This run uses the ASAP7 PDK with modified .lib files. The gates' delay, capacitance and power values were changed, so the results differ from those of the original ASAP7. The other PDK files (.lef, .gds, wire RC) are unchanged.

### src/rtl/tm1638_responder.sv
// tm1638_responder: TM1638 serial target with display RAM, display control and key-scan readback
module tm1638_responder (
  input  logic        clk,
  input  logic        rst,
  input  logic        sclk,
  input  logic        stb,
  input  logic        dio_in,
  output logic        dio_out,
  output logic        dio_oe,
  input  logic [31:0] key_in,
  input  logic [3:0]  ram_raddr,
  output logic [7:0]  ram_rdata,
  output logic        display_on,
  output logic [2:0]  brightness,
  output logic        frame_done
);
  typedef enum logic [2:0] {IDLE, CMD, DATA, IGNORE, READ} state_t;
  state_t state, next;
  logic [1:0] sclk_s, stb_s, dio_s;
  logic sclk_d, stb_d;
  logic rise, fall, stb_rise, stb_fall, byte_done;
  logic [2:0] bit_cnt;
  logic [7:0] shreg, b;
  logic [3:0] addr;
  logic fixed, dirty;
  logic [31:0] key_sr;
  logic [7:0] ram [16];
  // Synchronizers run through reset so edges seen after release are real pin edges
  always_ff @(posedge clk) begin
    sclk_s <= {sclk_s[0], sclk};
    stb_s  <= {stb_s[0], stb};
    dio_s  <= {dio_s[0], dio_in};
    sclk_d <= sclk_s[1];
    stb_d  <= stb_s[1];
  end
  assign stb_rise  = stb_s[1] & ~stb_d;
  assign stb_fall  = ~stb_s[1] & stb_d;
  assign rise      = sclk_s[1] & ~sclk_d & ~stb_rise;
  assign fall      = ~sclk_s[1] & sclk_d & ~stb_rise;
  assign b         = {dio_s[1], shreg[7:1]};
  assign byte_done = rise && bit_cnt == 3'd7 && (state == CMD || state == DATA);
  always_comb begin
    next = state;
    if (stb_rise) next = IDLE;
    else if (stb_fall) next = CMD;
    else if (state == CMD && byte_done)
      next = b[7:6] == 2'b11 ? DATA : (b[7:6] == 2'b01 && b[1]) ? READ : IGNORE;
  end
  always_ff @(posedge clk) state <= !rst ? IDLE : next;
  always_ff @(posedge clk) begin
    if (!rst) begin
      bit_cnt    <= '0;
      shreg      <= '0;
      addr       <= '0;
      fixed      <= 1'b0;
      dirty      <= 1'b0;
      key_sr     <= '0;
      dio_out    <= 1'b1;
      dio_oe     <= 1'b0;
      display_on <= 1'b0;
      brightness <= '0;
      frame_done <= 1'b0;
      ram_rdata  <= '0;
      for (int i = 0; i < 16; i++) ram[i] <= '0;
    end else begin
      frame_done <= stb_rise & dirty;
      ram_rdata  <= ram[ram_raddr];
      if (stb_fall) begin
        bit_cnt <= '0;
        dirty   <= 1'b0;
      end
      if (stb_rise) begin
        dio_oe  <= 1'b0;
        dio_out <= 1'b1;
      end
      if (rise && (state == CMD || state == DATA)) begin
        shreg   <= b;
        bit_cnt <= bit_cnt + 3'd1;
      end
      if (byte_done && state == CMD) begin
        if (b[7:6] == 2'b01) begin
          fixed  <= b[2];
          key_sr <= key_in;
        end
        if (b[7:6] == 2'b10) begin
          display_on <= b[3];
          brightness <= b[2:0];
        end
        if (b[7:6] == 2'b11) addr <= b[3:0];
      end
      if (byte_done && state == DATA) begin
        ram[addr] <= b;
        dirty     <= 1'b1;
        if (!fixed) addr <= addr + 4'd1;
      end
      // Zeros shift in behind the snapshot, so bits past 32 read as 0
      if (fall && state == READ) begin
        dio_oe  <= 1'b1;
        dio_out <= key_sr[0];
        key_sr  <= {1'b0, key_sr[31:1]};
      end
    end
  end
endmodule

### config.mk
export PLATFORM = asap7
export DESIGN_NAME = tm1638_responder
export DESIGN_NICKNAME = d
export VERILOG_FILES = /design/src/rtl/tm1638_responder.sv
export SDC_FILE = /design/constraint.sdc
export NUM_CORES = 1
export LEC_CHECK = 0
export BUFFER_PORTS_ARGS = -buffer_cell BUFx2_ASAP7_75t_R
export CAP_MARGIN = 20
export CORE_MARGIN = 1.5
export CORE_UTILIZATION = 40
export CORNER = TC
export CTS_BUF_LIST = BUFx8_ASAP7_75t_R BUFx16f_ASAP7_75t_R
export DETAILED_ROUTE_END_ITERATION = 16
export PLACE_DENSITY = 0.58
export SLEW_MARGIN = 25
export SYNTH_ARGS = -nofsm -noshare
export SYNTH_HDL_FRONTEND = slang
export SYNTH_SLANG_ARGS = --single-unit
export TC_NLDM_LIB_FILES = /design/modified/asap7sc7p5t_AO_RVT_TT_nldm_211120.lib /design/modified/asap7sc7p5t_INVBUF_RVT_TT_nldm_220122.lib /design/modified/asap7sc7p5t_OA_RVT_TT_nldm_211120.lib /design/modified/asap7sc7p5t_SIMPLE_RVT_TT_nldm_211120.lib /design/modified/asap7sc7p5t_SEQ_RVT_TT_nldm_220123.lib
### constraint.sdc
# times in ps, capacitances in fF
create_clock -name clk -period 567 [get_ports clk]
set_input_delay 0 -clock clk [delete_from_list [all_inputs] [get_ports clk]]
set_output_delay 0 -clock clk [all_outputs]
set_load 5 [all_outputs]
### asap7_excerpts/config.mk
# From asap7/config.mk (excerpt)
# The design's config.mk overrides what is set with ?=.
export DONT_USE_CELLS          = *x1p*_ASAP7* *xp*_ASAP7*
export DONT_USE_CELLS          += SDF* ICG*
export IO_PLACER_H             ?= M4
export IO_PLACER_V             ?= M5
export MIN_ROUTING_LAYER       ?= M2
export MIN_CLK_ROUTING_LAYER   ?= M4
export MAX_ROUTING_LAYER       ?= M7
### asap7_excerpts/tech.lef
# From asap7/lef/asap7_tech_1x_201209.lef (excerpt)
LAYER M2
  TYPE ROUTING ;
  DIRECTION HORIZONTAL ;
  WIDTH 0.018 ;
  PITCH 0.045 0.036 ;
END M2
LAYER M3
  TYPE ROUTING ;
  DIRECTION VERTICAL ;
  PITCH 0.036 ;
  WIDTH 0.018 ;
END M3
LAYER M4
  TYPE ROUTING ;
  DIRECTION HORIZONTAL ;
  PITCH 0.048 ;
  WIDTH 0.024 ;
END M4
LAYER M5
  TYPE ROUTING ;
  DIRECTION VERTICAL ;
  PITCH 0.048 ;
  WIDTH 0.024 ;
END M5
LAYER M6
  TYPE ROUTING ;
  DIRECTION HORIZONTAL ;
  PITCH 0.064 ;
  WIDTH 0.032 ;
END M6
LAYER M7
  TYPE ROUTING ;
  DIRECTION VERTICAL ;
  PITCH 0.064 ;
  WIDTH 0.032 ;
  TYPE ROUTING ;
  DIRECTION VERTICAL ;
END M7
# From asap7/lef/asap7sc7p5t_28_R_1x_220121a.lef (excerpt)
SITE asap7sc7p5t
  CLASS CORE ;
  SIZE 0.054 BY 0.270 ;
END asap7sc7p5t
### asap7_excerpts/setRC.tcl
# From asap7/setRC.tcl (excerpt)
# Resistance in kohm and capacitance in fF, per um of wire. Final timing uses extracted values instead.
set_layer_rc -layer M2 -resistance 4.62311E-02 -capacitance 1.84542E-01
set_layer_rc -layer M3 -resistance 3.63251E-02 -capacitance 1.53955E-01
set_layer_rc -layer M4 -resistance 2.03083E-02 -capacitance 1.89434E-01
set_layer_rc -layer M5 -resistance 1.93005E-02 -capacitance 1.71593E-01
set_layer_rc -layer M6 -resistance 1.18619E-02 -capacitance 1.76146E-01
set_layer_rc -layer M7 -resistance 1.25311E-02 -capacitance 1.47030E-01
set_wire_rc -signal -resistance 3.23151E-02 -capacitance 1.73323E-01
set_wire_rc -clock -resistance 5.13971E-02 -capacitance 1.44549E-01
### asap7_excerpts/modified/cells.lib
/* Modified .lib (not the original ASAP7 values) */
/* Excerpt of the modified library that the flow read. It holds, for a selection of cell families,
   the type with the most instances after synthesis of run 1. It also covers part of the worst setup
   path after layout of run 1. Some of that path's arcs have their delay table, with only the index
   points near the path's slews and loads. The other tables are samples, cut to their first index
   points. Units and nominal conditions, the same in each file, are given once. Everything else is
   left out. */
/* /design/modified/asap7sc7p5t_AO_RVT_TT_nldm_211120.lib (modified) */
library (asap7sc7p5t_AO_RVT_TT_nldm_211120) {
  delay_model : table_lookup;
  capacitive_load_unit (1,ff);
  leakage_power_unit : "1pW";
  time_unit : "1ps";
  voltage_unit : "1V";
  nom_voltage : 0.7;
  lu_table_template (delay_template_7x7_x1) {
    variable_1 : input_net_transition;
    variable_2 : total_output_net_capacitance;
  }
  cell (AO21x1_ASAP7_75t_R) {
    area : 0.08748;
    leakage_power () {
      value : 148.026;
    }
    pin (Y) {
      direction : output;
      function : "(A1 * A2) + (B)";
      max_capacitance : 46.08;
      timing () {
        related_pin : "A1";
        timing_sense : positive_unate;
        timing_type : combinational;
        cell_fall (delay_template_7x7_x1) {
          index_1 ("40, 80, 160");
          index_2 ("0.72, 1.44");
          values ( \
            "57.1464, 63.1307", \
            "71.4825, 77.7202", \
            "91.586, 98.2252" \
          );
        }
      }
    }
    pin (A1) {
      direction : input;
      capacitance : 0.567145;
    }
    pin (A2) {
      direction : input;
      capacitance : 0.58142;
    }
    pin (B) {
      direction : input;
      capacitance : 0.582152;
    }
  }
}
/* /design/modified/asap7sc7p5t_INVBUF_RVT_TT_nldm_220122.lib (modified) */
library (asap7sc7p5t_INVBUF_RVT_TT_nldm_211120) {
  lu_table_template (delay_template_7x7_x1) {
    variable_1 : input_net_transition;
    variable_2 : total_output_net_capacitance;
  }
  cell (BUFx2_ASAP7_75t_R) {
    area : 0.0729;
    leakage_power () {
      value : 201.91;
    }
    pin (Y) {
      direction : output;
      function : "A";
      max_capacitance : 92.16;
      timing () {
        related_pin : "A";
        timing_sense : positive_unate;
        timing_type : combinational;
        cell_rise (delay_template_7x7_x1) {
          index_1 ("5, 10, 20");
          index_2 ("1.44, 2.88");
          values ( \
            "26.3942, 31.5618", \
            "29.1648, 34.2239", \
            "34.1999, 39.2931" \
          );
        }
      }
    }
    pin (A) {
      direction : input;
      capacitance : 0.614421;
    }
  }
  cell (INVx1_ASAP7_75t_R) {
    area : 0.04374;
    leakage_power () {
      value : 51.1588;
    }
    pin (Y) {
      direction : output;
      function : "!A";
      max_capacitance : 46.08;
      timing () {
        related_pin : "A";
        timing_sense : negative_unate;
        timing_type : combinational;
        cell_rise (delay_template_7x7_x1) {
          index_1 ("5, 10, 20");
          index_2 ("0.72, 1.44");
          values ( \
            "11.4659, 16.3365", \
            "14.4409, 19.2824", \
            "19.2447, 25.3459" \
          );
        }
      }
    }
    pin (A) {
      direction : input;
      capacitance : 0.52074;
    }
  }
}
/* /design/modified/asap7sc7p5t_OA_RVT_TT_nldm_211120.lib (modified) */
library (asap7sc7p5t_OA_RVT_TT_nldm_211120) {
  lu_table_template (delay_template_7x7_x1) {
    variable_1 : input_net_transition;
    variable_2 : total_output_net_capacitance;
  }
  power_lut_template (power_template_7x7_x1) {
    variable_1 : input_transition_time;
    variable_2 : total_output_net_capacitance;
  }
  cell (OA211x2_ASAP7_75t_R) {
    area : 0.11664;
    leakage_power () {
      value : 266.189;
    }
    pin (Y) {
      direction : output;
      function : "(A1 * B * C) + (A2 * B * C)";
      max_capacitance : 92.16;
      timing () {
        related_pin : "A1";
        timing_sense : positive_unate;
        timing_type : combinational;
        cell_rise (delay_template_7x7_x1) {
          index_1 ("5, 10, 20");
          index_2 ("1.44, 2.88, 5.76");
          values ( \
            "38.5528, 44.6883, 54.9321", \
            "40.6177, 46.7609, 56.9926", \
            "45.1535, 51.2745, 61.4759" \
          );
        }
      }
      internal_power () {
        related_pin : "C";
        when : "(!A1 * A2 * B)";
        rise_power (power_template_7x7_x1) {
          index_1 ("5, 10, 20");
          index_2 ("1.44, 2.88");
          values ( \
            "0.295571, 0.305279", \
            "0.292475, 0.302402", \
            "0.29027, 0.299436" \
          );
        }
      }
    }
    pin (A1) {
      direction : input;
      capacitance : 0.541782;
    }
    pin (A2) {
      direction : input;
      capacitance : 0.573768;
    }
    pin (B) {
      direction : input;
      capacitance : 0.437131;
    }
    pin (C) {
      direction : input;
      capacitance : 0.448944;
    }
  }
}
/* /design/modified/asap7sc7p5t_SIMPLE_RVT_TT_nldm_211120.lib (modified) */
library (asap7sc7p5t_SIMPLE_RVT_TT_nldm_211120) {
  lu_table_template (delay_template_7x7_x1) {
    variable_1 : input_net_transition;
    variable_2 : total_output_net_capacitance;
  }
  power_lut_template (power_template_7x7_x1) {
    variable_1 : input_transition_time;
    variable_2 : total_output_net_capacitance;
  }
  cell (AND3x1_ASAP7_75t_R) {
    area : 0.08748;
    leakage_power () {
      value : 159.201;
    }
    pin (Y) {
      direction : output;
      function : "(A * B * C)";
      max_capacitance : 46.08;
      timing () {
        related_pin : "A";
        timing_sense : positive_unate;
        timing_type : combinational;
        cell_rise (delay_template_7x7_x1) {
          index_1 ("5, 10, 20");
          index_2 ("0.72, 1.44, 2.88");
          values ( \
            "44.2445, 51.8849, 64.9515", \
            "46.862, 54.598, 67.5145", \
            "52.6515, 60.1651, 73.2088" \
          );
        }
      }
    }
    pin (A) {
      direction : input;
      capacitance : 0.595653;
    }
    pin (B) {
      direction : input;
      capacitance : 0.558545;
    }
    pin (C) {
      direction : input;
      capacitance : 0.557813;
    }
  }
  cell (NAND2x1_ASAP7_75t_R) {
    area : 0.08748;
    leakage_power () {
      value : 110.395;
    }
    pin (Y) {
      direction : output;
      function : "(!A) + (!B)";
      max_capacitance : 46.08;
      timing () {
        related_pin : "A";
        timing_sense : negative_unate;
        timing_type : combinational;
        cell_rise (delay_template_7x7_x1) {
          index_1 ("5, 10");
          index_2 ("0.72, 1.44");
          values ( \
            "20.0278, 25.7487", \
            "23.3385, 29.2472" \
          );
        }
      }
    }
    pin (A) {
      direction : input;
      capacitance : 0.960478;
    }
    pin (B) {
      direction : input;
      capacitance : 0.960621;
    }
  }
  cell (NOR2x1_ASAP7_75t_R) {
    area : 0.08748;
    leakage_power () {
      value : 70.574;
    }
    pin (Y) {
      direction : output;
      function : "(!A * !B)";
      max_capacitance : 46.08;
      timing () {
        related_pin : "A";
        timing_sense : negative_unate;
        timing_type : combinational;
        cell_rise (delay_template_7x7_x1) {
          index_1 ("5, 10, 20");
          index_2 ("0.72, 1.44");
          values ( \
            "14.2441, 18.55", \
            "16.5517, 20.8917", \
            "20.2157, 25.0449" \
          );
        }
      }
    }
    pin (A) {
      direction : input;
      capacitance : 1.01137;
    }
    pin (B) {
      direction : input;
      capacitance : 1.02735;
    }
  }
  cell (OR3x1_ASAP7_75t_R) {
    area : 0.08748;
    leakage_power () {
      value : 159.046;
    }
    pin (Y) {
      direction : output;
      function : "(A) + (B) + (C)";
      max_capacitance : 46.08;
      timing () {
        related_pin : "A";
        timing_sense : positive_unate;
        timing_type : combinational;
        cell_fall (delay_template_7x7_x1) {
          index_1 ("40, 80");
          index_2 ("1.44, 2.88");
          values ( \
            "74.1007, 85.5181", \
            "89.8686, 101.609" \
          );
        }
      }
      internal_power () {
        related_pin : "C";
        rise_power (power_template_7x7_x1) {
          index_1 ("5, 10, 20");
          index_2 ("0.72, 1.44, 2.88");
          values ( \
            "0.129442, 0.134858, 0.13953", \
            "0.124669, 0.129984, 0.135505", \
            "0.119702, 0.123858, 0.1284" \
          );
        }
      }
    }
    pin (A) {
      direction : input;
      capacitance : 0.473207;
    }
    pin (B) {
      direction : input;
      capacitance : 0.44245;
    }
    pin (C) {
      direction : input;
      capacitance : 0.442678;
    }
  }
  cell (OR5x1_ASAP7_75t_R) {
    area : 0.11664;
    pin (Y) {
      direction : output;
      function : "(A) + (B) + (C) + (D) + (E)";
      max_capacitance : 46.08;
      timing () {
        related_pin : "E";
        timing_sense : positive_unate;
        timing_type : combinational;
        cell_fall (delay_template_7x7_x1) {
          index_1 ("20, 40");
          index_2 ("2.88, 5.76");
          values ( \
            "115.022, 137.673", \
            "121.199, 143.847" \
          );
        }
      }
    }
    pin (A) {
      direction : input;
      capacitance : 0.413329;
    }
    pin (B) {
      direction : input;
      capacitance : 0.375734;
    }
    pin (C) {
      direction : input;
      capacitance : 0.374405;
    }
    pin (D) {
      direction : input;
      capacitance : 0.374909;
    }
    pin (E) {
      direction : input;
      capacitance : 0.404755;
    }
  }
  cell (OR5x2_ASAP7_75t_R) {
    area : 0.13122;
    pin (Y) {
      direction : output;
      function : "(A) + (B) + (C) + (D) + (E)";
      max_capacitance : 92.16;
      timing () {
        related_pin : "E";
        timing_sense : positive_unate;
        timing_type : combinational;
        cell_fall (delay_template_7x7_x1) {
          index_1 ("40, 80, 160");
          index_2 ("5.76, 11.52, 23.04");
          values ( \
            "143.733, 168.475, 209.993", \
            "153.969, 178.763, 220.326", \
            "168.204, 193.519, 235.482" \
          );
        }
      }
    }
    pin (A) {
      direction : input;
      capacitance : 0.413684;
    }
    pin (B) {
      direction : input;
      capacitance : 0.375582;
    }
    pin (C) {
      direction : input;
      capacitance : 0.374107;
    }
    pin (D) {
      direction : input;
      capacitance : 0.375322;
    }
    pin (E) {
      direction : input;
      capacitance : 0.404954;
    }
  }
  cell (XNOR2x2_ASAP7_75t_R) {
    area : 0.16038;
    leakage_power () {
      value : 350.075;
    }
    pin (Y) {
      direction : output;
      function : "(A * B) + (!A * !B)";
      max_capacitance : 92.16;
      timing () {
        related_pin : "A";
        timing_sense : positive_unate;
        timing_type : combinational;
        when : "B";
        cell_rise (delay_template_7x7_x1) {
          index_1 ("5, 10, 20");
          index_2 ("1.44, 2.88, 5.76");
          values ( \
            "29.7177, 34.733, 43.3458", \
            "31.2845, 36.2992, 44.9137", \
            "34.3354, 39.3334, 47.9159" \
          );
        }
      }
    }
    pin (A) {
      direction : input;
      capacitance : 0.865663;
    }
    pin (B) {
      direction : input;
      capacitance : 0.83691;
    }
  }
}
/* /design/modified/asap7sc7p5t_SEQ_RVT_TT_nldm_220123.lib (modified) */
library (asap7sc7p5t_SEQ_RVT_TT_nldm_220123) {
  lu_table_template (delay_template_7x7) {
    variable_1 : input_net_transition;
    variable_2 : total_output_net_capacitance;
  }
  power_lut_template (passive_power_template_7x1) {
    variable_1 : input_transition_time;
  }
  cell (DFFHQNx1_ASAP7_75t_R) {
    area : 0.2916;
    leakage_power () {
      value : 277.982;
    }
    pin (QN) {
      direction : output;
      function : "IQN";
      max_capacitance : 46.08;
      timing () {
        related_pin : "CLK";
        timing_sense : non_unate;
        timing_type : rising_edge;
        cell_fall (delay_template_7x7) {
          index_1 ("20, 40");
          index_2 ("2.88, 5.76");
          values ( \
            "91.4546, 109.229", \
            "99.5024, 117.28" \
          );
        }
      }
    }
    pin (CLK) {
      direction : input;
      capacitance : 0.375041;
      internal_power () {
        when : "(!D * !QN)";
        fall_power (passive_power_template_7x1) {
          index_1 ("5, 10");
          values ( \
            "1.00421, 0.998209" \
          );
        }
      }
    }
    pin (D) {
      direction : input;
      capacitance : 0.441469;
    }
    ff (IQN,IQNN) {
      clocked_on : "CLK";
      next_state : "!D";
    }
  }
}
The following results are with the modified .lib, not the original.
# --- Use of the excerpt's cells after synthesis of run 1 ---
synth_cells_by_type:
  columns: ["cell", "count", "total_area_um2"]
  rows:
  - ["DFFHQNx1", 202, 58.903]
  - ["OR3x1", 159, 13.909]
  - ["INVx1", 138, 6.036]
  - ["OA211x2", 111, 12.947]
  - ["BUFx2", 88, 6.415]
  - ["NAND2x1", 79, 6.911]
  - ["AND3x1", 77, 6.736]
  - ["AO21x1", 60, 5.249]
  - ["NOR2x1", 11, 0.962]
  - ["OR5x1", 3, 0.350]
  - ["XNOR2x2", 1, 0.160]
  - ["types not in the excerpt (20)", 239, 26.244]
  - ["total", 1168, 144.823]

# --- Slew, load and delay along the final worst setup path of run 1 ---
# Loads are pin plus wire capacitance. Wire resistance can move a delay away from a plain table lookup.
layout_path_start:
  path_kind: "register to register"
  launch_clk_at_ps: 133.3
layout_arcs:
  columns: ["cell", "arc", "edges", "wire_delay_in_ps", "in_slew_ps", "load_cap_fF", "arc_delay_ps"]
  rows:
  - ["DFFHQNx1", "CLK->QN", "rise->fall", 0.0, 23.6, 4.98, 105.7]
  - ["OR3x1", "A->Y", "fall->fall", 0.3, 72.2, 1.80, 89.6]
  - ["OR5x1", "E->Y", "fall->fall", 0.2, 39.9, 3.23, 123.6]
  - ["OR5x2", "E->Y", "fall->fall", 0.7, 67.2, 5.91, 151.1]
  - ["AO21x1", "A1->Y", "fall->fall", 0.6, 75.0, 0.48, 67.7]
layout_capture:
  arrival_time_ps: 672.8
  required_ps: 689.6
  path_slack_ps: 16.8

The following results are with the modified .lib, not the original.
==> results of run 1 <==
[worst paths after layout]
kind,start,cells past startpoint,slack (ps),end
min reg2reg,stb_s[0],1,64,stb_s[1]
min,stb,6,7,stb_s[0]
max,bit_cnt[2],4,17,ram[10][0]
max reg2reg,bit_cnt[2],4,17,ram[10][0]
[worst reg2reg max path, stage delays in order, from the launching register on]
cell and delay [ps]:
DFFHQNx1 106, OR3x1 90, OR5x1 124, OR5x2 152, AO21x1 68
[cell families after synthesis]
| kind of cell | after synthesis | share of synthesized area |
|---|---|---|
| xor+xnor | 1 | 0.00111 |
| flops | 202 | 0.407 |
| buf+inv | 237 | 0.0922 |
| simple gates | 418 | 0.262 |
| compound gates | 310 | 0.238 |
[registers in the layout, indices dropped and copies added, names as in the netlist, 2 cells and up]
| register | flops |
|---|---|
| key_sr | 32 |
| bit_cnt | 3 |
| dio_s | 2 |
| sclk_s | 2 |
| addr | 4 |
| shreg | 7 |
| state | 3 |
| stb_s | 2 |
| brightness | 3 |
| ram_rdata | 8 |
| ram | 128 |
[per-layer routing]
| layer | vias to the layer above | routed length, um |
|---|---|---|
| M1 | 4276 | - |
| M2 | 6014 | 1470 |
| M3 | 520 | 1590 |
| M4 | 47 | 255 |
| M5 | 0 | 76 |
| M6 | 0 | 0 |
| M7 | - | 0 |
[layout by cell type (no fill, tap or decap), types with 4 or more instances in the layout]
| master | n |
|---|---|
| AO21x2 | 13 |
| OA21x2 | 8 |
| NOR2x1 | 10 |
| OA211x2 | 111 |
| BUFx2 | 138 |
| NAND2x1 | 79 |
| BUFx6f | 10 |
| INVx1 | 146 |
| INVx2 | 6 |
| OAI21x1 | 103 |
| BUFx8 | 23 |
| AO33x2 | 4 |
| DFFHQNx1 | 202 |
| BUFx3 | 34 |
| OR2x2 | 4 |
| NAND2x2 | 8 |
| AND3x1 | 77 |
| AND4x1 | 9 |
| AND5x1 | 13 |
| OR4x1 | 5 |
| AO21x1 | 60 |
| AO32x1 | 7 |
| AND2x2 | 47 |
| OR3x1 | 159 |
[what timing repair did]
action / 4_1_cts / 5_1_grt
endpoints found under the hold margin: 52 / 0
resized for setup: 0 / 2
hold buffers: 85 / 0
endpoints found under the setup margin: 0 / 104
setup buffers: 0 / 0
[through the flow]
stage | cells | utilization | hold slack [ps]
after floorplan | 1168 | - | -15.2
after global placement | 1310 | 0.418 | 10.3
after detailed placement | 1310 | 0.418 | 10.5
after CTS | 1433 | 0.449 | 0.659
after global routing | 1435 | 0.450 | 2.91
final | 1435 | 0.450 | 7.45
[cell type report]
type	count	area (um2)
inverter	141	6.28
multi-input combinational	729	72.6
clock inverter	15	0.773
timing repair buffer	185	15.0
fill	1871	198
clock buffer	23	4.02
sequential	202	58.9
tap	140	4.08
[report_power, final]
group,internal (mW),switching (mW),leakage (nW),total [mW]
Sequential,0.737,0.00160,53.6,0.739
Clock,0.164,0.132,8.72,0.296
Combinational,0.0435,0.0391,159,0.0827
==> results by group, run 1 <==
Outcome
  • Status: complete, no violations

Critical path
  • Largest stage delay, worst path: 151 ps
  • Crit-path max FO: 8
  • Crit end category: flop
  • Crit path max-delay family: simple AND/OR/NAND/NOR gates
  • CP Buf/Inv Count: 0
  • CP max stage cell: OR5x2
  • CP arrival: 673 ps
  • Crit path cell chain: OR3x1, OR5x1, OR5x2, AO21x1
  • Setup Crit Path Kind: flop to flop
  • Startpoint type of the worst setup path: flop
  • CP required: 690 ps

Global route
  • M3 Resource Use GR: 0.161
  • GR peak layer: M2
  • Via count of the first global-routing pass: 9,532
  • First-pass GRT wire length: 5150 um
  • GRT Resource Usage Total: 0.0820
  • Grt M2 use: 0.206
  • Pin count of the biggest net entering global routing: 67
  • M4 usage: 0.0170
  • GRT Residual Overflow: 0

Clock tree
  • Total CTS buffers: 22
  • Clk Latency, worst-skew pair: 134 ps
  • Clock sink count: 202
  • CTS tree: done
  • Clock root cell: BUFx8
  • H-Tree Depth: 1
  • Clock Tree Buf Depth: 3
  • Clock transition at path regs: 24 ps

Routing
  • # DRC: 0
  • Average via count per standard cell: 7.57
  • Post-route ant nets: 0
  • DR pass1 iterations: 4
  • Vias post-DR: 10,900
  • Routed wire length: 3390 um
  • DRT iter0 DRCs: 341
  • Average routed wire per standard cell: 2.36 um

STA
  • Max-Slew Margin vs Limit: 0.370
  • Max Clock Freq: 1.82 GHz
  • Fin crit period: 550 ps
  • Worst setup margin: 16.8 ps
  • Final Skew: 8.03 ps
  • RSZ-0062 raised after global routing: false
  • Final setup violation count: 0
  • Slew @ Worst Pin: 202 ps
  • Final Max Slew Viols: 0
  • Final Cycle Share: 0.970
  • Hold Fails Final Rpt: 0
  • TNS Setup: 0 ps

Placement
  • DP HPWL: 2210 um
  • Area after DPL: 150 um2
  • Gpl congestion: 0.556
  • Pre-CTS WS: 17.2 ps
  • IO buf count: 55

Die
  • DIE HEIGHT: 22.0 um
  • Die Footprint: 485 um2
  • Die Span X: 22.0 um
  • Row count: 70
  • Core area: 359 um2
  • Initial Utilization: 0.403
  • IO Count: 56

Pwr
  • Overall Power: 1.12 mW
  • Max rail drop VDD: 0.00192 V
  • Leak: 221 nW
  • Pwr dens: 6910 mW/mm2

Synth
  • Synth top area cells: DFFHQNx1 (41%), OR3x1 (9.6%), OA211x2 (8.9%), OAI21x1 (8.3%), NAND2x1 (4.8%)
  • Post-synth top area cell: DFFHQNx1
  • Async set-reset flop share out of synthesis: 0
  • Most common flop cell mapped by yosys: DFFHQNx1
  • Synthesized flop and latch total: 202
  • Syn. warnings: 1
  • Net Count, Synth: 1,209
  • Yosys top cell area share: 0.407
  • Sequential area share after synthesis: 0.407
  • Mapped Cells: 1,168
  • Syn avg cell area: 0.124 um2
  • Mapped Area: 145 um2
  • Distinct cells, synth: 31
  • Most frequent cell after synthesis: DFFHQNx1
  • Synth cell count leaders: DFFHQNx1 (202), OR3x1 (159), INVx1 (138), OA211x2 (111), OAI21x1 (103)

Final layout
  • Final #Nets: 1,322
  • Final non-filler cell area: 162 um2
  • Share of cells above drive strength 1: 0.324
  • Synthesis-to-finish area growth: 11.7%
  • Ant. Diodes: 0

Worst hold path
  • Hold Path Class: input port to flop

Flow run
  • Max-cap viol count: 0
No activity file was read; power rests on OpenSTA's default activity.
==> run 2, diff against run 1 <==
- CTS_BUF_LIST: BUFx8_ASAP7_75t_R BUFx16f_ASAP7_75t_R -> BUFx4_ASAP7_75t_R BUFx8_ASAP7_75t_R
The following results are with the modified .lib, not the original.
==> run 2 against run 1 <==
Effect of this change: routed wire length rose by 0.53%; fmax fell by 0.58%; final cell count is 2.8% higher; largest cell class unchanged; register-to-register slack got worse by 3 ps; highest routed layer unchanged; critical path type unchanged.
==> results by group, run 2 (synthesized netlist as in run 1, its figures left out) <==
Outcome
  • Status: complete, no violations (unchanged)

Clock tree
  • Clock sink count: 202 (unchanged)
  • Clk Latency, worst-skew pair: 160 ps (was 134 ps)
  • Clock root cell: BUFx4 (was BUFx8)
  • Total CTS buffers: 22 (unchanged)
  • Clock transition at path regs: 25 ps (was 24 ps)
  • H-Tree Depth: 1 (unchanged)
  • Setup Buffers After CTS: 0 (unchanged)
  • Clock Tree Buf Depth: 3 (unchanged)
  • CTS tree: done (unchanged)

Placement
  • DP HPWL: 2210 um (unchanged)
  • Area after DPL: 150 um2 (unchanged)
  • IO buf count: 55 (unchanged)
  • Pre-CTS WS: 17.2 ps (unchanged)
  • Gpl congestion: 0.556 (unchanged)

Final layout
  • Ant. Diodes: 0 (unchanged)
  • Most common cell after layout, fill and taps aside: DFFHQNx1 (unchanged)
  • Most flop-heavy register: ram (unchanged)
  • Final #Nets: 1,362 (was 1,322)
  • Fillers: 1,875 (was 1,871)
  • Final non-filler cell area: 165 um2 (was 162 um2)
  • Share of cells above drive strength 1: 0.350 (was 0.324)
  • Largest regs: ram: 128 flops, key_sr: 32 flops, ram_rdata: 8 flops (unchanged)
  • Commonest non-fill, non-tap cells in the layout: DFFHQNx1 (202), BUFx2 (178), OR3x1 (159) (was DFFHQNx1 (202), OR3x1 (159), INVx1 (146))
  • Max FFs per register: 128 (unchanged)
  • Synthesis-to-finish area growth: 13.8% (was 11.7%)

Pwr
  • Pwr dens: 6860 mW/mm2 (was 6910 mW/mm2)
  • Overall Power: 1.13 mW (was 1.12 mW)
  • Max rail drop VDD: 0.00185 V (was 0.00192 V)
  • Leak: 226 nW (was 221 nW)

Critical path
  • Crit-path max FO: 8 (unchanged)
  • Setup Crit Path Kind: flop to flop (unchanged)
  • Crit end category: flop (unchanged)
  • Crit path cell chain: OR3x1, OR5x1, OR5x2, AO21x1 (unchanged)
  • CP max stage cell: OR5x2 (unchanged)
  • Worst r2r src: bit_cnt[2] (unchanged)
  • Startpoint type of the worst setup path: flop (unchanged)
  • Critical path origin: bit_cnt[2] (unchanged)
  • Largest stage delay, worst path: 151 ps (about the same)
  • Crit path max-delay family: simple AND/OR/NAND/NOR gates (unchanged)
  • CP Buf/Inv Count: 0 (unchanged)
  • CP arrival: 699 ps (was 673 ps)
  • CP required: 713 ps (was 690 ps)

Routing
  • DRT iter0 DRCs: 371 (was 341)
  • # DRC: 0 (unchanged)
  • DR pass1 iterations: 4 (unchanged)
  • Average routed wire per standard cell: 2.31 um (was 2.36 um)
  • Vias post-DR: 11,100 (was 10,900)
  • Post-route ant nets: 0 (unchanged)
  • Routed wire length: 3410 um (was 3390 um)
  • Average via count per standard cell: 7.50 (was 7.57)

STA
  • TNS Setup: 0 ps (unchanged)
  • Max Clock Freq: 1.81 GHz (was 1.82 GHz)
  • Worst setup margin: 13.6 ps (was 16.8 ps)
  • Max-Slew Margin vs Limit: 0.365 (was 0.370)
  • Slew @ Worst Pin: 203 ps (was 202 ps)
  • Final setup violation count: 0 (unchanged)
  • Fin crit period: 553 ps (was 550 ps)
  • Fin Hold WS: 9.84 ps (was 7.45 ps)
  • Hold Fails Final Rpt: 0 (unchanged)
  • Final Cycle Share: 0.976 (was 0.970)
  • Final Skew: 11.1 ps (was 8.03 ps)
  • Final Max Slew Viols: 0 (unchanged)
  • RSZ-0062 raised after global routing: false (unchanged)

Die
  • Initial Utilization: 0.403 (unchanged)
  • Die Footprint: 485 um2 (unchanged)
  • IO Count: 56 (unchanged)
  • Row count: 70 (unchanged)
  • Core area: 359 um2 (unchanged)
  • DIE HEIGHT: 22.0 um (unchanged)
  • Die Span X: 22.0 um (unchanged)

Global route
  • First-pass GRT wire length: 5210 um (was 5150 um)
  • GRT Resource Usage Total: 0.0827 (was 0.0820)
  • GRT Residual Overflow: 0 (unchanged)
  • Via count of the first global-routing pass: 9,688 (was 9,532)
  • Pin count of the biggest net entering global routing: 67 (unchanged)

Worst hold path
  • Hold_sp: dio_in (was stb)
  • Hold Path Class: input port to flop (unchanged)

Flow run
  • Max-cap viol count: 0 (unchanged)
## run 2: changes by cell type in the layout (fill, tap and decap cells not counted), sizes merged
cell	delta
INV	-6
BUF	+46
## run 2: power by group
part / total, mW / internal [mW] / switching, mW
Clock: 0.305 / 0.173 / 0.132
Combinational: 0.0879 / 0.0474 / 0.0404
Sequential: 0.738 / 0.737 / 0.00160
## run 2: tightest hold or removal path, delay by kind of cell
family | cells | cell delay (ps)
buffers and inverters | 7 | 190
## run 2: per-layer routing
layer  routed length (um)  global-route usage
M5                     73              0.0140
M7                      0                   0
M2                   1450               0.208
M6                      0                   0
M4                    268              0.0172
M3                   1620               0.163
## run 2: worst paths after layout
path	cells after the start	slack, ps	end
max	4	14	ram[10][0]
min	7	10	dio_s[0]
max reg2reg	4	14	ram[10][0]
min reg2reg	1	63	stb_s[1]
## run 2: what timing repair did
item / 4_1_cts / 5_1_grt
endpoints found under the setup margin: 7 / 108
pin swaps: 2 / 2
hold endpoints to repair: 52 / 0
hold buffers: 125 / 0
gates resized for setup: 0 / 3
## run 2: layout make-up
type	instances	area, um2	area share
multi-input cells	729	72.7	0.441
flip-flops and latches	202	58.9	0.357
repair buffers	225	18.0	0.109
inverters	141	6.28	0.0381
clock buffers	29	4.42	0.0268
well taps	140	4.08	0.0248
clock inverters	9	0.510	0.00310
## run 2: through the flow
stage | std cells | util
2_1_floorplan | 1168 | -
3_3_place_gp | 1310 | 0.418
3_5_place_dp | 1310 | 0.418
4_1_cts | 1473 | 0.457
5_1_grt | 1475 | 0.459
6_report | 1475 | 0.459
==> run 3, diff against run 2 <==
- CORE_ASPECT_RATIO: not set -> 0.5
The following results are with the modified .lib, not the original.
==> run 3 against run 2 <==
Effect of this change: worst hold slack worse by 2.1 ps; sequential power about the same; design area down 2.8%; count of clock-buffer cells in the layout down 4; fmax down 0.26%; power down 2.7%; combinational power down 7.3%; non-clock buffer count down 41; final cell count down 4.3%; via count up 0.92%; largest cell class unchanged.
==> results by group, run 3 (synthesized netlist as in run 1, its figures left out) <==
Pwr
  • Leak: 219 nW (was 226 nW)
  • Max rail drop VDD: 0.00191 V (was 0.00185 V)
  • Pwr dens: 6870 mW/mm2 (was 6860 mW/mm2)

Routing
  • M4 wire len: 287 um (was 268 um)
  • DRT iter0 DRCs: 225 (was 371)
  • Post-route ant nets: 0 (unchanged)
  • Routed wire length: 3490 um (was 3410 um)
  • M2 wire length: 1460 um (was 1450 um)
  • M3 WL: 1660 um (was 1620 um)
  • DR pass1 iterations: 4 (unchanged)
  • Average via count per standard cell: 7.91 (was 7.50)
  • Average routed wire per standard cell: 2.47 um (was 2.31 um)
  • # DRC: 0 (unchanged)
  • Vias post-DR: 11,200 (was 11,100)

STA
  • TNS Setup: 0 ps (unchanged)
  • Fin crit period: 555 ps (was 553 ps)
  • Final setup violation count: 0 (unchanged)
  • Hold Fails Final Rpt: 0 (unchanged)
  • RSZ-0062 raised after global routing: true (was false)
  • Final Skew: 8.43 ps (was 11.1 ps)
  • Max-Slew Margin vs Limit: 0.394 (was 0.365)
  • Final Cycle Share: 0.979 (was 0.976)
  • Final Max Slew Viols: 0 (unchanged)
  • Slew @ Worst Pin: 194 ps (was 203 ps)
  • Worst setup margin: 12.2 ps (was 13.6 ps)
  • Max Clock Freq: 1.80 GHz (was 1.81 GHz)

Clock tree
  • Setup Buffers After CTS: 0 (unchanged)
  • Clk Latency, worst-skew pair: 134 ps (was 160 ps)
  • CTS tree: done (unchanged)
  • Clock root cell: BUFx8 (was BUFx4)
  • Clock transition at path regs: 26 ps (was 25 ps)
  • H-Tree Depth: 1 (unchanged)
  • Clock sink count: 202 (unchanged)
  • Clock Tree Buf Depth: 3 (unchanged)
  • Total CTS buffers: 19 (was 22)

Final layout
  • Most flop-heavy register: ram (unchanged)
  • Most common cell after layout, fill and taps aside: DFFHQNx1 (unchanged)
  • Non-Filler Instances: 1,411 (was 1,475)
  • Largest regs: ram: 128 flops, key_sr: 32 flops, ram_rdata: 8 flops (unchanged)
  • Synthesis-to-finish area growth: 10.6% (was 13.8%)
  • Fillers: 1,783 (was 1,875)
  • Ant. Diodes: 0 (unchanged)
  • Commonest non-fill, non-tap cells in the layout: DFFHQNx1 (202), OR3x1 (159), INVx1 (139) (was DFFHQNx1 (202), BUFx2 (178), OR3x1 (159))
  • Max FFs per register: 128 (unchanged)
  • Final #Nets: 1,319 (was 1,362)
  • Share of cells above drive strength 1: 0.325 (was 0.350)
  • Area of the multi-input gates: 72.7 um2 (about the same)
  • Reg area: 58.9 um2 (unchanged)

Worst hold path
  • Hold Path Class: input port to flop (unchanged)

Die
  • Die Span X: 29.9 um (was 22.0 um)
  • DIE HEIGHT: 16.5 um (was 22.0 um)
  • IO Count: 56 (unchanged)
  • Initial Utilization: 0.407 (was 0.403)
  • Core area: 356 um2 (was 359 um2)
  • Die Footprint: 492 um2 (was 485 um2)
  • Row count: 49 (was 70)

Global route
  • GRT Resource Usage Total: 0.0834 (was 0.0827)
  • GRT Residual Overflow: 0 (unchanged)
  • Via count of the first global-routing pass: 9,954 (was 9,688)
  • Pin count of the biggest net entering global routing: 78 (was 67)
  • First-pass GRT wire length: 5290 um (was 5210 um)

Flow run
  • Max-cap viol count: 0 (unchanged)

Critical path
  • Setup Crit Path Kind: flop to flop (unchanged)
  • CP arrival: 680 ps (was 699 ps)
  • Crit-path max FO: 18 (was 8)
  • Crit end category: flop (unchanged)
  • Startpoint type of the worst setup path: flop (unchanged)
  • CP required: 692 ps (was 713 ps)

Outcome
  • Status: complete, no violations (unchanged)

Placement
  • Gpl congestion: 0.576 (was 0.556)
  • IO buf count: 55 (unchanged)
  • DP Cell Count: 1,295 (was 1,310)
  • Pre-CTS WS: -15.4 ps (was 17.2 ps)
  • DP HPWL: 2270 um (was 2210 um)
run 3: changes by cell type in the layout (fill, tap and decap cells not counted), sizes merged:
cell	before	now
INV	150	147
OA211	111	112
BUF	254	209
run 3: final cells by class:
class                   instances  area share
well taps                     123      0.0224
repair buffers                184      0.0902
clock inverters                 6     0.00218
clock buffers                  25      0.0246
inverters                     141      0.0393
multi-input cells             730       0.454
flip-flops and latches        202       0.368
run 3: final timing paths:
kind	start	endpoint	slack, ps	depth (start not counted)
setup reg to reg	stb_d	ram[2][6]	12	6
hold / removal	key_in[16]	key_sr[16]	8	5
hold reg to reg	sclk_s[0]	sclk_s[1]	65	1
setup / recovery	stb_d	ram[2][6]	12	6
run 3: layer usage:
metal	vias to the layer above	part of all wire	track usage
M7	-	0	0
M6	0	0	0
M5	0	0.023	0.0118
M4	73	0.082	0.0190
M3	591	0.48	0.169
M2	6225	0.42	0.203
M1	4269	-	-
run 3: report_power, final:
group	switching (mW)	internal [mW]
Sequential	0.00159	0.737
Clock	0.127	0.154
Combinational	0.0390	0.0423
Total	0.168	0.933
run 3: worst max-delay path, cell delays in order (launching register included):
cell and delay [ps]:
DFFHQNx1 98, INVx2 44, OA211x2 81, AND4x1 95
BUFx3 69, NAND2x1 68, AO21x2 85
run 3: timing repair:
item	4_1_cts	5_1_grt
gates cloned	1	0
hold buffers	84	0
pin swaps	0	4
hold endpoints to repair	59	0
gates resized for setup	1	2
setup endpoints to repair	39	83
run 3: per-stage QoR:
stage	util	hold slack (ps)	power (mW)	cell area, um2
2_1_floorplan	-	-15.2	0.826	145
3_3_place_gp	0.421	10.4	0.840	150
3_5_place_dp	0.421	10.5	0.840	150
4_1_cts	0.450	3.76	1.10	160
5_1_grt	0.450	1.99	1.12	160
6_report	0.450	7.74	1.10	160
